$ cat src/rtl/booth_mul_arbiter_if.sv
// Requester and multiplier signals of the Booth multiplier arbiter, bundled for port hookup.
// slave is the arbiter side; master is the requesters plus the multiplier.
interface booth_mul_arbiter_if #(
  parameter int unsigned NREQ = 4,
  parameter int unsigned W    = 8
) ();

  logic [NREQ-1:0]   req;
  logic [NREQ*W-1:0] req_x;
  logic [NREQ*W-1:0] req_y;
  logic [NREQ-1:0]   ack;
  logic [NREQ-1:0]   done;
  logic [2*W-1:0]    result;
  logic              err;
  logic              busy;
  logic              mul_start;
  logic [W-1:0]      mul_x;
  logic [W-1:0]      mul_y;
  logic              mul_valid;
  logic [2*W-1:0]    mul_z;
  logic              mul_rst_n;

  modport slave (
    input  req, req_x, req_y, mul_valid, mul_z,
    output ack, done, result, err, busy, mul_start, mul_x, mul_y, mul_rst_n
  );

  modport master (
    output req, req_x, req_y, mul_valid, mul_z,
    input  ack, done, result, err, busy, mul_start, mul_x, mul_y, mul_rst_n
  );

endinterface

$ cat src/rtl/booth_mul_arbiter.sv
// Round-robin arbiter that shares one signed Booth multiplier among NREQ requesters,
// with a watchdog that aborts a multiplication that never reports valid.
module booth_mul_arbiter #(
  parameter int unsigned NREQ    = 4,
  parameter int unsigned W       = 8,
  parameter int unsigned TIMEOUT = 15
) (
  input logic                clk,
  input logic                rst,
  booth_mul_arbiter_if.slave bus
);

  localparam int unsigned IdxW = (NREQ > 1) ? $clog2(NREQ) : 1;
  localparam int unsigned TmrW = $clog2(TIMEOUT + 1);

  typedef enum logic [1:0] {StIdle, StIssue, StWait, StResp} state_e;

  state_e              state_q;
  logic [IdxW-1:0]     ptr_q;
  logic [IdxW-1:0]     owner_q;
  logic [TmrW-1:0]     timer_q;
  logic [NREQ-1:0]     ack_q;
  logic [NREQ-1:0]     done_q;
  logic [2*W-1:0]      result_q;
  logic                err_q;
  logic                busy_q;
  logic                mul_start_q;
  logic [W-1:0]        mul_x_q;
  logic [W-1:0]        mul_y_q;

  logic                found;
  logic [IdxW-1:0]     pick;
  logic [IdxW:0]       sum;
  logic [IdxW-1:0]     idx;
  logic [W-1:0]        sel_x;
  logic [W-1:0]        sel_y;
  logic [IdxW-1:0]     ptr_next;

  function automatic logic [NREQ-1:0] onehot(input logic [IdxW-1:0] i);
    logic [NREQ-1:0] one;
    one = {{(NREQ-1){1'b0}}, 1'b1};
    return one << i;
  endfunction

  // First requester at or after ptr_q, wrapping modulo NREQ.
  always_comb begin
    found = 1'b0;
    pick  = '0;
    sum   = '0;
    idx   = '0;
    for (int unsigned k = 0; k < NREQ; k++) begin
      sum = (IdxW+1)'(ptr_q) + (IdxW+1)'(k);
      if (sum >= (IdxW+1)'(NREQ)) begin
        sum = sum - (IdxW+1)'(NREQ);
      end
      idx = sum[IdxW-1:0];
      if (!found && bus.req[idx]) begin
        found = 1'b1;
        pick  = idx;
      end
    end
  end

  always_comb begin
    sel_x = bus.req_x[int'(pick)*W +: W];
    sel_y = bus.req_y[int'(pick)*W +: W];
  end

  always_comb begin
    ptr_next = (owner_q == IdxW'(NREQ - 1)) ? '0 : owner_q + 1'b1;
  end

  always_ff @(posedge clk) begin
    if (rst) begin
      state_q     <= StIdle;
      ptr_q       <= '0;
      owner_q     <= '0;
      timer_q     <= '0;
      ack_q       <= '0;
      done_q      <= '0;
      result_q    <= '0;
      err_q       <= 1'b0;
      busy_q      <= 1'b0;
      mul_start_q <= 1'b0;
      mul_x_q     <= '0;
      mul_y_q     <= '0;
    end else begin
      ack_q       <= '0;
      done_q      <= '0;
      mul_start_q <= 1'b0;
      unique case (state_q)
        StIdle: begin
          if (found) begin
            owner_q     <= pick;
            mul_x_q     <= sel_x;
            mul_y_q     <= sel_y;
            ack_q       <= onehot(pick);
            mul_start_q <= 1'b1;
            busy_q      <= 1'b1;
            state_q     <= StIssue;
          end
        end
        StIssue: begin
          timer_q <= '0;
          state_q <= StWait;
        end
        StWait: begin
          // A valid landing on the timeout cycle still delivers the product.
          if (bus.mul_valid) begin
            result_q <= bus.mul_z;
            err_q    <= 1'b0;
            done_q   <= onehot(owner_q);
            state_q  <= StResp;
          end else if (timer_q == TmrW'(TIMEOUT - 1)) begin
            result_q <= '0;
            err_q    <= 1'b1;
            done_q   <= onehot(owner_q);
            state_q  <= StResp;
          end else begin
            timer_q <= timer_q + 1'b1;
          end
        end
        StResp: begin
          ptr_q   <= ptr_next;
          busy_q  <= 1'b0;
          state_q <= StIdle;
        end
        default: state_q <= StIdle;
      endcase
    end
  end

  assign bus.ack       = ack_q;
  assign bus.done      = done_q;
  assign bus.result    = result_q;
  assign bus.err       = err_q;
  assign bus.busy      = busy_q;
  assign bus.mul_start = mul_start_q;
  assign bus.mul_x     = mul_x_q;
  assign bus.mul_y     = mul_y_q;
  assign bus.mul_rst_n = ~rst;

endmodule

$ cat src/flat_wrapper.sv
// flat-port wrapper written by rule: the top's interface ports become plain ports
module booth_mul_arbiter_flat 
#(
  parameter int unsigned NREQ    = 4,
  parameter int unsigned W       = 8,
  parameter int unsigned TIMEOUT = 15
)
  (clk, rst, bus_req, bus_req_x, bus_req_y, bus_mul_valid, bus_mul_z, bus_ack, bus_done, bus_result, bus_err, bus_busy, bus_mul_start, bus_mul_x, bus_mul_y, bus_mul_rst_n);
  booth_mul_arbiter_if #(.NREQ(NREQ), .W(W)) bus_i ();
  input logic clk;
  input logic rst;
  input wire logic [$bits(bus_i.req)-1:0] bus_req;
  input wire logic [$bits(bus_i.req_x)-1:0] bus_req_x;
  input wire logic [$bits(bus_i.req_y)-1:0] bus_req_y;
  input wire logic [$bits(bus_i.mul_valid)-1:0] bus_mul_valid;
  input wire logic [$bits(bus_i.mul_z)-1:0] bus_mul_z;
  output wire logic [$bits(bus_i.ack)-1:0] bus_ack;
  output wire logic [$bits(bus_i.done)-1:0] bus_done;
  output wire logic [$bits(bus_i.result)-1:0] bus_result;
  output wire logic [$bits(bus_i.err)-1:0] bus_err;
  output wire logic [$bits(bus_i.busy)-1:0] bus_busy;
  output wire logic [$bits(bus_i.mul_start)-1:0] bus_mul_start;
  output wire logic [$bits(bus_i.mul_x)-1:0] bus_mul_x;
  output wire logic [$bits(bus_i.mul_y)-1:0] bus_mul_y;
  output wire logic [$bits(bus_i.mul_rst_n)-1:0] bus_mul_rst_n;
  assign bus_i.req = bus_req;
  assign bus_i.req_x = bus_req_x;
  assign bus_i.req_y = bus_req_y;
  assign bus_i.mul_valid = bus_mul_valid;
  assign bus_i.mul_z = bus_mul_z;
  assign bus_ack = bus_i.ack;
  assign bus_done = bus_i.done;
  assign bus_result = bus_i.result;
  assign bus_err = bus_i.err;
  assign bus_busy = bus_i.busy;
  assign bus_mul_start = bus_i.mul_start;
  assign bus_mul_x = bus_i.mul_x;
  assign bus_mul_y = bus_i.mul_y;
  assign bus_mul_rst_n = bus_i.mul_rst_n;
  booth_mul_arbiter #(.NREQ(NREQ), .W(W), .TIMEOUT(TIMEOUT)) u_core (.clk(clk), .rst(rst), .bus(bus_i));
endmodule
$ cat config.mk
export PLATFORM = ihp-sg13g2
export DESIGN_NAME = booth_mul_arbiter_flat
export DESIGN_NICKNAME = d
export VERILOG_FILES = /design/src/rtl/booth_mul_arbiter_if.sv /design/src/rtl/booth_mul_arbiter.sv /design/src/flat_wrapper.sv
export SDC_FILE = /design/constraint.sdc
export NUM_CORES = 1
export LEC_CHECK = 0
export ABC_CLOCK_PERIOD_IN_PS = 2600
export BUFFER_PORTS_ARGS = -buffer_cell sg13g2_buf_2
export CAP_MARGIN = 30
export CORE_ASPECT_RATIO = 0.75
export CORE_MARGIN = 20
export CORE_UTILIZATION = 53
export DETAILED_ROUTE_END_ITERATION = 6
export PLACE_DENSITY_LB_ADDON = 0.12
export SYNTH_ARGS = -nofsm -noshare
export SYNTH_HDL_FRONTEND = slang
export SYNTH_SLANG_ARGS = --single-unit
$ cat constraint.sdc
create_clock -name clk -period 2.6 [get_ports clk]
set_clock_uncertainty 0.05 [all_clocks]
set_input_delay 0.52 -clock clk [delete_from_list [all_inputs] [get_ports clk]]
set_output_delay 0.52 -clock clk [all_outputs]
set_load 0.005 [all_outputs]
==> results of run 1 <==
-- power by group through the flow --
stage	Combinational (uW)	Sequential (uW)	Clock [uW]
after floorplan	218	1260	0
after global placement	328	1260	0
after detailed placement	336	1270	0
after CTS	337	1250	306
after global routing	369	1260	328
final	336	1250	293
-- worst max-delay path: stages --
cell	delay, ps
buf_2	70
mux2_1	110
a221oi_1	510
buf_2	290
mux2_1	190
a22oi_1	90
nand2_1	60
-- final cells by class --
cell class                 count  area share, %
sequential                    53          39.55
clock buffer                   9          1.990
tie                           53          5.860
multi-input combinational    186          30.54
timing repair buffer         155          21.14
clock inverter                 3         0.2488
inverter                       8         0.6633
-- layout by cell type (no fill, tap or decap), types with 2 or more instances in the layout --
master | Yosys | routed
buf_2 | 3 | 132
dfrbpq_1 | 53 | 53
tiehi | 1 | 53
nand2_1 | 37 | 37
a22oi_1 | 34 | 34
mux2_1 | 33 | 33
nor2_1 | 29 | 29
buf_1 | 8 | 21
inv_1 | 8 | 11
a21oi_1 | 11 | 11
buf_4 | 1 | 10
nor4_1 | 7 | 7
and2_1 | 6 | 6
nor2b_1 | 5 | 5
nor3_1 | 3 | 3
a21o_1 | 3 | 3
or2_1 | 2 | 2
a221oi_1 | 2 | 2
nor2b_2 | 2 | 2
o21ai_1 | 2 | 2
nand3b_1 | 2 | 2
xnor2_1 | 2 | 2
-- registers in the layout (all words and copies together) (netlist names) --
name / count
u_core.bus.result: 16
u_core.bus.mul_x: 8
u_core.bus.mul_y: 8
u_core.bus.ack: 4
u_core.bus.done: 4
u_core.timer_q: 4
u_core.owner_q: 2
u_core.ptr_q: 2
u_core.state_q: 2
u_core.bus.busy: 1
u_core.bus.err: 1
u_core.bus.mul_start: 1
-- metrics by stage --
step,total power (uW),setup slack [ps],std cells
3_3_place_gp,1593,648.1,455
4_1_cts,1894,802.7,467
2_1_floorplan,1479,1104,320
5_1_grt,1954,727.7,467
3_5_place_dp,1604,551.5,455
6_report,1880,809.6,467
-- kinds of logic after synthesis --
family,Yosys count,share of synthesized area (%)
buffers and inverters,28,7.132
multiplexers,33,12.07
other,1,0.1463
flip-flops,53,52.34
XOR/XNOR,2,0.5852
AO/OA/AOI/OAI,52,11.17
AND/OR/NAND/NOR,99,16.57
-- worst max-delay path by stage --
stage,slack [ps],cells after the start,from,to
after floorplan,1100,7,bus_req[0],u_core.bus.mul_x[4]
after global placement,650,7,bus_req[0],u_core.bus.mul_x[3]
after detailed placement,550,7,bus_req[2],u_core.bus.mul_y[4]
after CTS,800,7,bus_req[2],u_core.bus.mul_y[4]
after global routing,730,7,bus_req[2],u_core.bus.mul_y[4]
final,810,7,bus_req[2],u_core.bus.mul_y[4]
-- metal layers --
| metal | wire length, um | vias to the layer above |
|---|---|---|
| Metal5 | 0 | - |
| Metal4 | 178 | 0 |
| Metal3 | 4775 | 31 |
| Metal2 | 6062 | 1018 |
| Metal1 | - | 1326 |
==> results.sh, run 1 <==
export IMPL_fin_crit_sh_pct=68.86
export IMPL_grt_pass1_vias=2522
export IMPL_dr_pass1_iters=4
export IMPL_busiest_layer="Metal2"
export IMPL_r2r_start="u_core.ptr_q[1]"
export IMPL_power_frac_seq_pct=66.5
export IMPL_cts_root_buffer_cell="buf_4"
export IMPL_dp_hpwl_um=9496
export IMPL_setup_worst_path_start_class="input pin"
export IMPL_yosysTopAreaCell="dfrbpq_1"
export IMPL_setup_viol=0
export IMPL_metal3_usage_pct=12.74
export IMPL_drv_cap=0
export IMPL_n_tap_cell=0
export IMPL_syn_area_per_cell_sq_um=18.52
export IMPL_die_h_um=123.8
export IMPL_syn2layout_area_growth_pct=32.29
export IMPL_reg2reg_depth=6
export IMPL_synth_distinct_cells=30
export IMPL_tns_ps=0
export IMPL_final_core_util_pct=74.26
export IMPL_grt_use_metal2_pct=19.67
export IMPL_hold_depth=2
export IMPL_io_buffers=130
export IMPL_synth_yosys_seq_area_share_pct=52.34
export IMPL_initial_core_util_pct=56.14
export IMPL_relSlewSlack_pct=75.96
export IMPL_drc=0
export IMPL_multi_input_area_sq_um=2005
export IMPL_drtAntennaViolNets=0
export IMPL_n_antenna_cell=0
export IMPL_postCtsHoldBufs=0
export IMPL_rows=21
export IMPL_synth_area_leaders="dfrbpq_1 52%, mux2_1 12%, a22oi_1 7.4%"
export IMPL_pwr_density_cell_nw_per_um2=286.5
export IMPL_hp_class="reg -> reg"
export IMPL_slew_viol_final=0
export IMPL_crit_path_end_kind="register"
export IMPL_rsz0062_at_grt="no"
export IMPL_drt_iter0_drc=103
export IMPL_path_max_fanout=8
export IMPL_wl_per_cell_um=23.59
export IMPL_cts_num_sinks=53
export IMPL_clock_path_buffers=2
export IMPL_p_comb_share_pct=17.9
export IMPL_overflow=0
export IMPL_p_switching_uw=358.6
export IMPL_metal4_usage_pct=0
export IMPL_cts_made_buffers=9
export IMPL_critPathKind="in -> reg"
export IMPL_place_congestion=0.5802
export IMPL_fin_crit_ps=1790
export IMPL_reg2reg_to="u_core.bus.mul_y[4]"
export IMPL_ir_drop_mv=5.494
export IMPL_seq_area_sq_um=2596
export IMPL_reg2reg_slack_ps=890
export IMPL_htree_levels=3
export IMPL_holdPathEnd="u_core.bus.err"
export IMPL_hold_violations=0
export IMPL_synth_seq_cells=53
export IMPL_clk_pin_slew_ps=50
export IMPL_timing_fmax_mhz=558.5
export IMPL_clkPwrFrac_pct=15.6
export IMPL_worst_slew_pin_slew_ps=602.8
export IMPL_cts_setup_buffers=0
export IMPL_cp_required_ps=2670
export IMPL_leakagePower_uw=0.1817
export IMPL_design_core_area_sq_um=8840
export IMPL_synth_most_common_cell="dfrbpq_1"
export IMPL_drive_above_1_share_pct=31.69
export IMPL_worstHoldStart="u_core.bus.err"
export IMPL_die_x_um=151.7
export IMPL_fillCellCount=399
export IMPL_viasPerCell=5.086
export IMPL_grt_max_degree=9
export IMPL_antenna_found_initial=0
export IMPL_switching_share_pct=19.07
export IMPL_yosys_most_used_dff="dfrbpq_1"
export IMPL_vias=2375
export IMPL_yosys_area_top_type_share_pct=52.34
export IMPL_final_area_sq_um=6565
export IMPL_whs_ps=249.5
export IMPL_tritoncts="built"
export IMPL_place_area_sq_um=6418
export IMPL_synth_commonest_cells="53 x dfrbpq_1, 37 x nand2_1, 34 x a22oi_1"
export IMPL_dieArea_sq_um=18780
export IMPL_syn_inst=268
export IMPL_crit_arrival_ps=1860
export IMPL_yosysWarningCount=1
export IMPL_insertion_delay_ps=230
export IMPL_nets=553
export IMPL_num_io_pins=131
export IMPL_syn_area_sq_um=4962
export IMPL_grt_usage_pct=7.886
export IMPL_grt_first_pass_wirelength_um=16630
export IMPL_status="finished clean"
export IMPL_drv_fanout=0
export IMPL_p_int_uw=1522
export IMPL_cts_resized=0
export IMPL_drt_total_wl_um=11020
(Power assumes the default switching activity.)
==> inputs of run 2 (changes only) <==
ABC_AREA = 1   (was unset)
ABC_CLOCK_PERIOD_IN_PS = 1770   (was 2600)
CORE_UTILIZATION = 50   (was 53)
clock period = 1.77 ns   (was 2.6 ns; I/O delays follow)
==> results.sh, run 2 <==
export IMPL_synth_commonest_cells="75 x nand2_1, 67 x nand3_1, 53 x dfrbpq_1"
export IMPL_clk_pin_slew_ps=50
export IMPL_grt_pass1_vias=3150
export IMPL_crit_arrival_ps=1630
export IMPL_syn_area_per_cell_sq_um=14.55
export IMPL_design_core_area_sq_um=9859
export IMPL_htree_levels=3
export IMPL_dieArea_sq_um=20550
export IMPL_drv_fanout=0
export IMPL_syn2layout_area_growth_pct=32.83
export IMPL_yosys_most_used_dff="dfrbpq_1"
export IMPL_viasPerCell=5.216
export IMPL_crit_path_end_kind="register"
export IMPL_rsz0062_at_grt="no"
export IMPL_fin_crit_sh_pct=89.17
export IMPL_tritoncts="built"
export IMPL_post_layout_nonfiller_instances=575
export IMPL_drt_iter0_drc=155
export IMPL_overflow=0
export IMPL_dr_pass1_iters=4
export IMPL_reg2reg_depth=13
export IMPL_synth_most_common_cell="nand2_1"
export IMPL_drtAntennaViolNets=0
export IMPL_synth_area_leaders="dfrbpq_1 49%, nand3_1 11%, nand2_1 10%"
export IMPL_fillCellCount=511
export IMPL_die_x_um=159.0
export IMPL_tns_ps=0
export IMPL_slew_viol_final=0
export IMPL_dp_hpwl_um=10900
export IMPL_critical_path_startpoint="u_core.ptr_q[0]"
export IMPL_drv_cap=0
export IMPL_nets=661
export IMPL_leakagePower_uw=0.2091
export IMPL_grt_usage_pct=8.576
export IMPL_syn_area_sq_um=5311
export IMPL_cts_setup_buffers=0
export IMPL_n_tap_cell=0
export IMPL_cts_resized=0
export IMPL_endpoint="u_core.bus.mul_y[6]"
export IMPL_timing_fmax_mhz=633.6
export IMPL_status="finished clean"
export IMPL_syn_inst=365
export IMPL_relSlewSlack_pct=87.12
export IMPL_drt_total_wl_um=12780
export IMPL_worst_slew_pin_slew_ps=323.0
export IMPL_die_h_um=129.3
export IMPL_place_congestion=0.5660
export IMPL_drive_above_1_share_pct=26.61
export IMPL_n_antenna_cell=0
export IMPL_r2r_start="u_core.ptr_q[0]"
export IMPL_hold_violations=0
export IMPL_vias=2999
export IMPL_antenna_found_initial=0
export IMPL_critPathKind="reg -> reg"
export IMPL_reg2reg_slack_ps=190
export IMPL_wl_per_cell_um=22.23
export IMPL_postCtsHoldBufs=0
export IMPL_largest_reg_flops=16
export IMPL_layout_commonest_cell="buf_2"
export IMPL_clock_path_buffers=2
export IMPL_metal2_length_um=7236
export IMPL_setup_worst_path_start_class="register"
export IMPL_synth_distinct_cells=25
export IMPL_cts_root_buffer_cell="buf_4"
export IMPL_grt_first_pass_wirelength_um=20230
export IMPL_layout_cells_most_common_list="132 x buf_2, 75 x nand2_1, 67 x nand3_1"
export IMPL_rows=22
export IMPL_io_buffers=130
export IMPL_yosys_area_top_type_share_pct=48.90
export IMPL_reg2reg_to="u_core.bus.mul_y[6]"
export IMPL_initial_core_util_pct=53.86
export IMPL_pwr_density_cell_nw_per_um2=429.4
export IMPL_insertion_delay_ps=230
export IMPL_yosysWarningCount=1
export IMPL_drc=0
export IMPL_setup_viol=0
export IMPL_cts_num_sinks=53
export IMPL_synth_yosys_seq_area_share_pct=48.90
export IMPL_hp_class="reg -> reg"
export IMPL_path_max_fanout=8
export IMPL_fin_crit_ps=1578
export IMPL_yosysTopAreaCell="dfrbpq_1"
export IMPL_ir_drop_mv=4.463
export IMPL_metal4_length_um=157
export IMPL_num_io_pins=131
export IMPL_cp_required_ps=1820
export IMPL_routed_wl_metal3_um=5388
export IMPL_grt_max_degree=9
export IMPL_dp_cells=563
export IMPL_cts_made_buffers=9
export IMPL_synth_seq_cells=53
-- run 2: worst max-delay path: stages (launching register included) --
cell      delay, ps
dfrbpq_2        260
inv_4            60
nand2_1          40
nand2_1          80
nand2_1          70
nand2_1          80
o21ai_1         140
buf_8           120
nand2_2         110
buf_1           170
nand2_1          70
nand3_1          90
nand2_1          60
a21oi_1          70
-- run 2: stage by stage --
step / hold slack [ps] / setup slack, ps / cell area, sq um / total power (uW) / util [%]
finish: 247.1 / 191.7 / 7054 / 3029 / 71.55
global route: 241.4 / 14.36 / 7054 / 3187 / 71.55
CTS: 245.8 / 142.1 / 7053 / 3038 / 71.53
detailed placement: 232.0 / 83.76 / 6906 / 2610 / 70.04
global placement: 227.9 / 125.5 / 6906 / 2588 / 70.04
floorplan: 212.5 / 400.9 / 5688 / 2342 / -
-- run 2: kinds of logic after synthesis --
| family | share of synthesized area (%) |
|---|---|
| flops | 48.90 |
| buf+inv | 8.132 |
| xor+xnor | 0.8200 |
| simple gates | 29.86 |
| compound gates | 12.15 |
| other cells | 0.1367 |
-- run 2: power by group --
part | internal, uW | total [uW] | switching, uW
registers | 1800 | 1860 | 55.6
logic | 311 | 739 | 428
clock network | 193 | 435 | 242
-- run 2: worst min path at each step --
stage	startpoint	to	slack (ps)	depth (start not counted)
3_5_place_dp	u_core.timer_q[3]	u_core.timer_q[3]	230	1
6_report	u_core.timer_q[3]	u_core.timer_q[3]	250	1
5_1_grt	rst	u_core.bus.result[6]	240	2
2_1_floorplan	u_core.timer_q[3]	u_core.timer_q[3]	210	1
3_3_place_gp	u_core.bus.err	u_core.bus.err	230	2
4_1_cts	u_core.timer_q[3]	u_core.timer_q[3]	250	1
-- run 2: layout make-up --
cell class                 count  area, sq um  share of cell area, %
inverter                      21        121.6                  1.723
clock inverter                 3        16.33                 0.2315
tie                           53        384.7                  5.453
sequential                    53         2598                  36.83
timing repair buffer         173         1528                  21.66
multi-input combinational    263         2275                  32.25
clock buffer                   9        130.6                  1.852
-- run 2: metal layers --
layer / track usage [%] / vias to the layer above / part of all wire [%]
Metal5: 0 / - / 0
Metal4: 0 / 0 / 1.2
Metal3: 12.99 / 51 / 42
Metal2: 22.78 / 1304 / 57
Metal1: - / 1644 / -
==> inputs of run 3 (changes only) <==
CORE_UTILIZATION = 40   (was 50)
==> results.sh, run 3 (same netlist as run 2, synthesis figures left out) <==
export IMPL_worst_slew_pin_slew_ps=309.0
export IMPL_hold_depth=1
export IMPL_layout_commonest_cell="buf_2"
export IMPL_clk_pin_slew_ps=50
export IMPL_grt_first_pass_wirelength_um=20580
export IMPL_antenna_found_initial=0
export IMPL_dieArea_sq_um=24190
export IMPL_wl_per_cell_um=22.57
export IMPL_fillCellCount=763
export IMPL_cts_root_buffer_cell="buf_4"
export IMPL_fin_crit_ps=1544
export IMPL_rsz0062_at_grt="no"
export IMPL_critPathKind="reg -> reg"
export IMPL_htree_levels=3
export IMPL_metal2_length_um=7504
export IMPL_drt_total_wl_um=12910
export IMPL_num_io_pins=131
export IMPL_pwr_density_cell_nw_per_um2=426.5
export IMPL_grt_max_degree=9
export IMPL_status="finished clean"
export IMPL_place_congestion=0.5488
export IMPL_overflow=0
export IMPL_tns_ps=0
export IMPL_cts_setup_buffers=0
export IMPL_initial_core_util_pct=42.42
export IMPL_n_tap_cell=0
export IMPL_relSlewSlack_pct=87.68
export IMPL_setup_viol=0
export IMPL_cts_resized=0
export IMPL_drv_fanout=0
export IMPL_drt_iter0_drc=119
export IMPL_io_buffers=130
export IMPL_design_core_area_sq_um=12520
export IMPL_routed_wl_metal3_um=5329
export IMPL_metal4_length_um=77
export IMPL_viasPerCell=5.110
export IMPL_clock_path_buffers=2
export IMPL_cts_num_sinks=53
export IMPL_postCtsHoldBufs=0
export IMPL_die_h_um=139.8
export IMPL_rows=25
export IMPL_grt_usage_pct=7.366
export IMPL_setup_worst_path_start_class="register"
export IMPL_n_antenna_cell=0
export IMPL_insertion_delay_ps=230
export IMPL_drv_cap=0
export IMPL_hp_class="reg -> reg"
export IMPL_ir_drop_mv=5.833
export IMPL_tritoncts="built"
export IMPL_drtAntennaViolNets=0
export IMPL_cp_required_ps=1830
export IMPL_path_max_fanout=8
export IMPL_nets=658
export IMPL_drc=0
export IMPL_grt_pass1_vias=3180
export IMPL_drive_above_1_share_pct=27.45
export IMPL_vias=2923
export IMPL_timing_fmax_mhz=647.5
export IMPL_cts_made_buffers=9
export IMPL_leakagePower_uw=0.3649
export IMPL_reg2reg_depth=14
export IMPL_crit_arrival_ps=1600
export IMPL_syn2layout_area_growth_pct=33.11
export IMPL_final_core_util_pct=56.46
export IMPL_crit_path_end_kind="register"
export IMPL_die_x_um=173.1
export IMPL_largest_reg_flops=16
export IMPL_dp_hpwl_um=11030
export IMPL_fin_crit_sh_pct=87.26
export IMPL_dr_pass1_iters=4
export IMPL_hold_violations=0
export IMPL_layout_cells_most_common_list="134 x buf_2, 75 x nand2_1, 67 x nand3_1"
export IMPL_slew_viol_final=0
[run 3: cell count changes in the layout (fill, tap and decap cells not counted)]
cell | before | now
buf_8 | 2 | 4
buf_1 | 39 | 32
buf_2 | 132 | 134
[run 3: cell type report]
cell class	count	area, sq um	area share [%]
flip-flops and latches	53	2598	36.76
multi-input cells	263	2275	32.19
repair buffers	170	1542	21.82
tie cells	53	384.7	5.441
clock buffers	9	130.6	1.848
inverters	21	121.6	1.720
clock inverters	3	16.33	0.2310
[run 3: metal layers]
| layer | vias up | share of wire, % | track usage, % |
|---|---|---|---|
| Metal1 | 1642 | - | - |
| Metal2 | 1255 | 58 | 19.23 |
| Metal3 | 26 | 41 | 11.27 |
| Metal4 | 0 | 0.60 | 0 |
| Metal5 | - | 0 | 0 |
[run 3: metrics by stage]
step                      instances  setup slack, ps  power (uW)  hold WS (ps)  instance area (sq um)
after floorplan                 417            400.9        2342         212.5                   5688
after global placement          560            107.3        2586         228.9                   6916
after detailed placement        560            74.75        2596         232.6                   6916
after CTS                       572            117.4        3040         247.1                   7063
after global routing            572            29.79        3186         237.4                   7069
final                           572            225.6        3015         242.8                   7069
[run 3: report_power, final]
| part | internal (uW) | switching, uW |
|---|---|---|
| clock network | 193 | 254 |
| logic | 301 | 415 |
| registers | 1800 | 52.9 |
[run 3: worst max-delay path, stage by stage (launching register included)]
cell and delay, ps:
dfrbpq_2 250, inv_4 70, nand2_1 40, nand2_1 80
nand2_1 70, inv_1 50, nor2_2 80, nand2_1 60
nand3_1 80, buf_2 150, buf_1 140, nand3_1 90
nand3_1 60, nand2_1 70, a21oi_1 70
[run 3: path summary, 6_finish.rpt]
check / from / endpoint / slack, ps
min reg2reg: u_core.timer_q[3] / u_core.timer_q[3] / 240
max: u_core.ptr_q[0] / u_core.bus.mul_x[3] / 230
max reg2reg: u_core.ptr_q[0] / u_core.bus.mul_x[3] / 230
min: u_core.timer_q[3] / u_core.timer_q[3] / 240
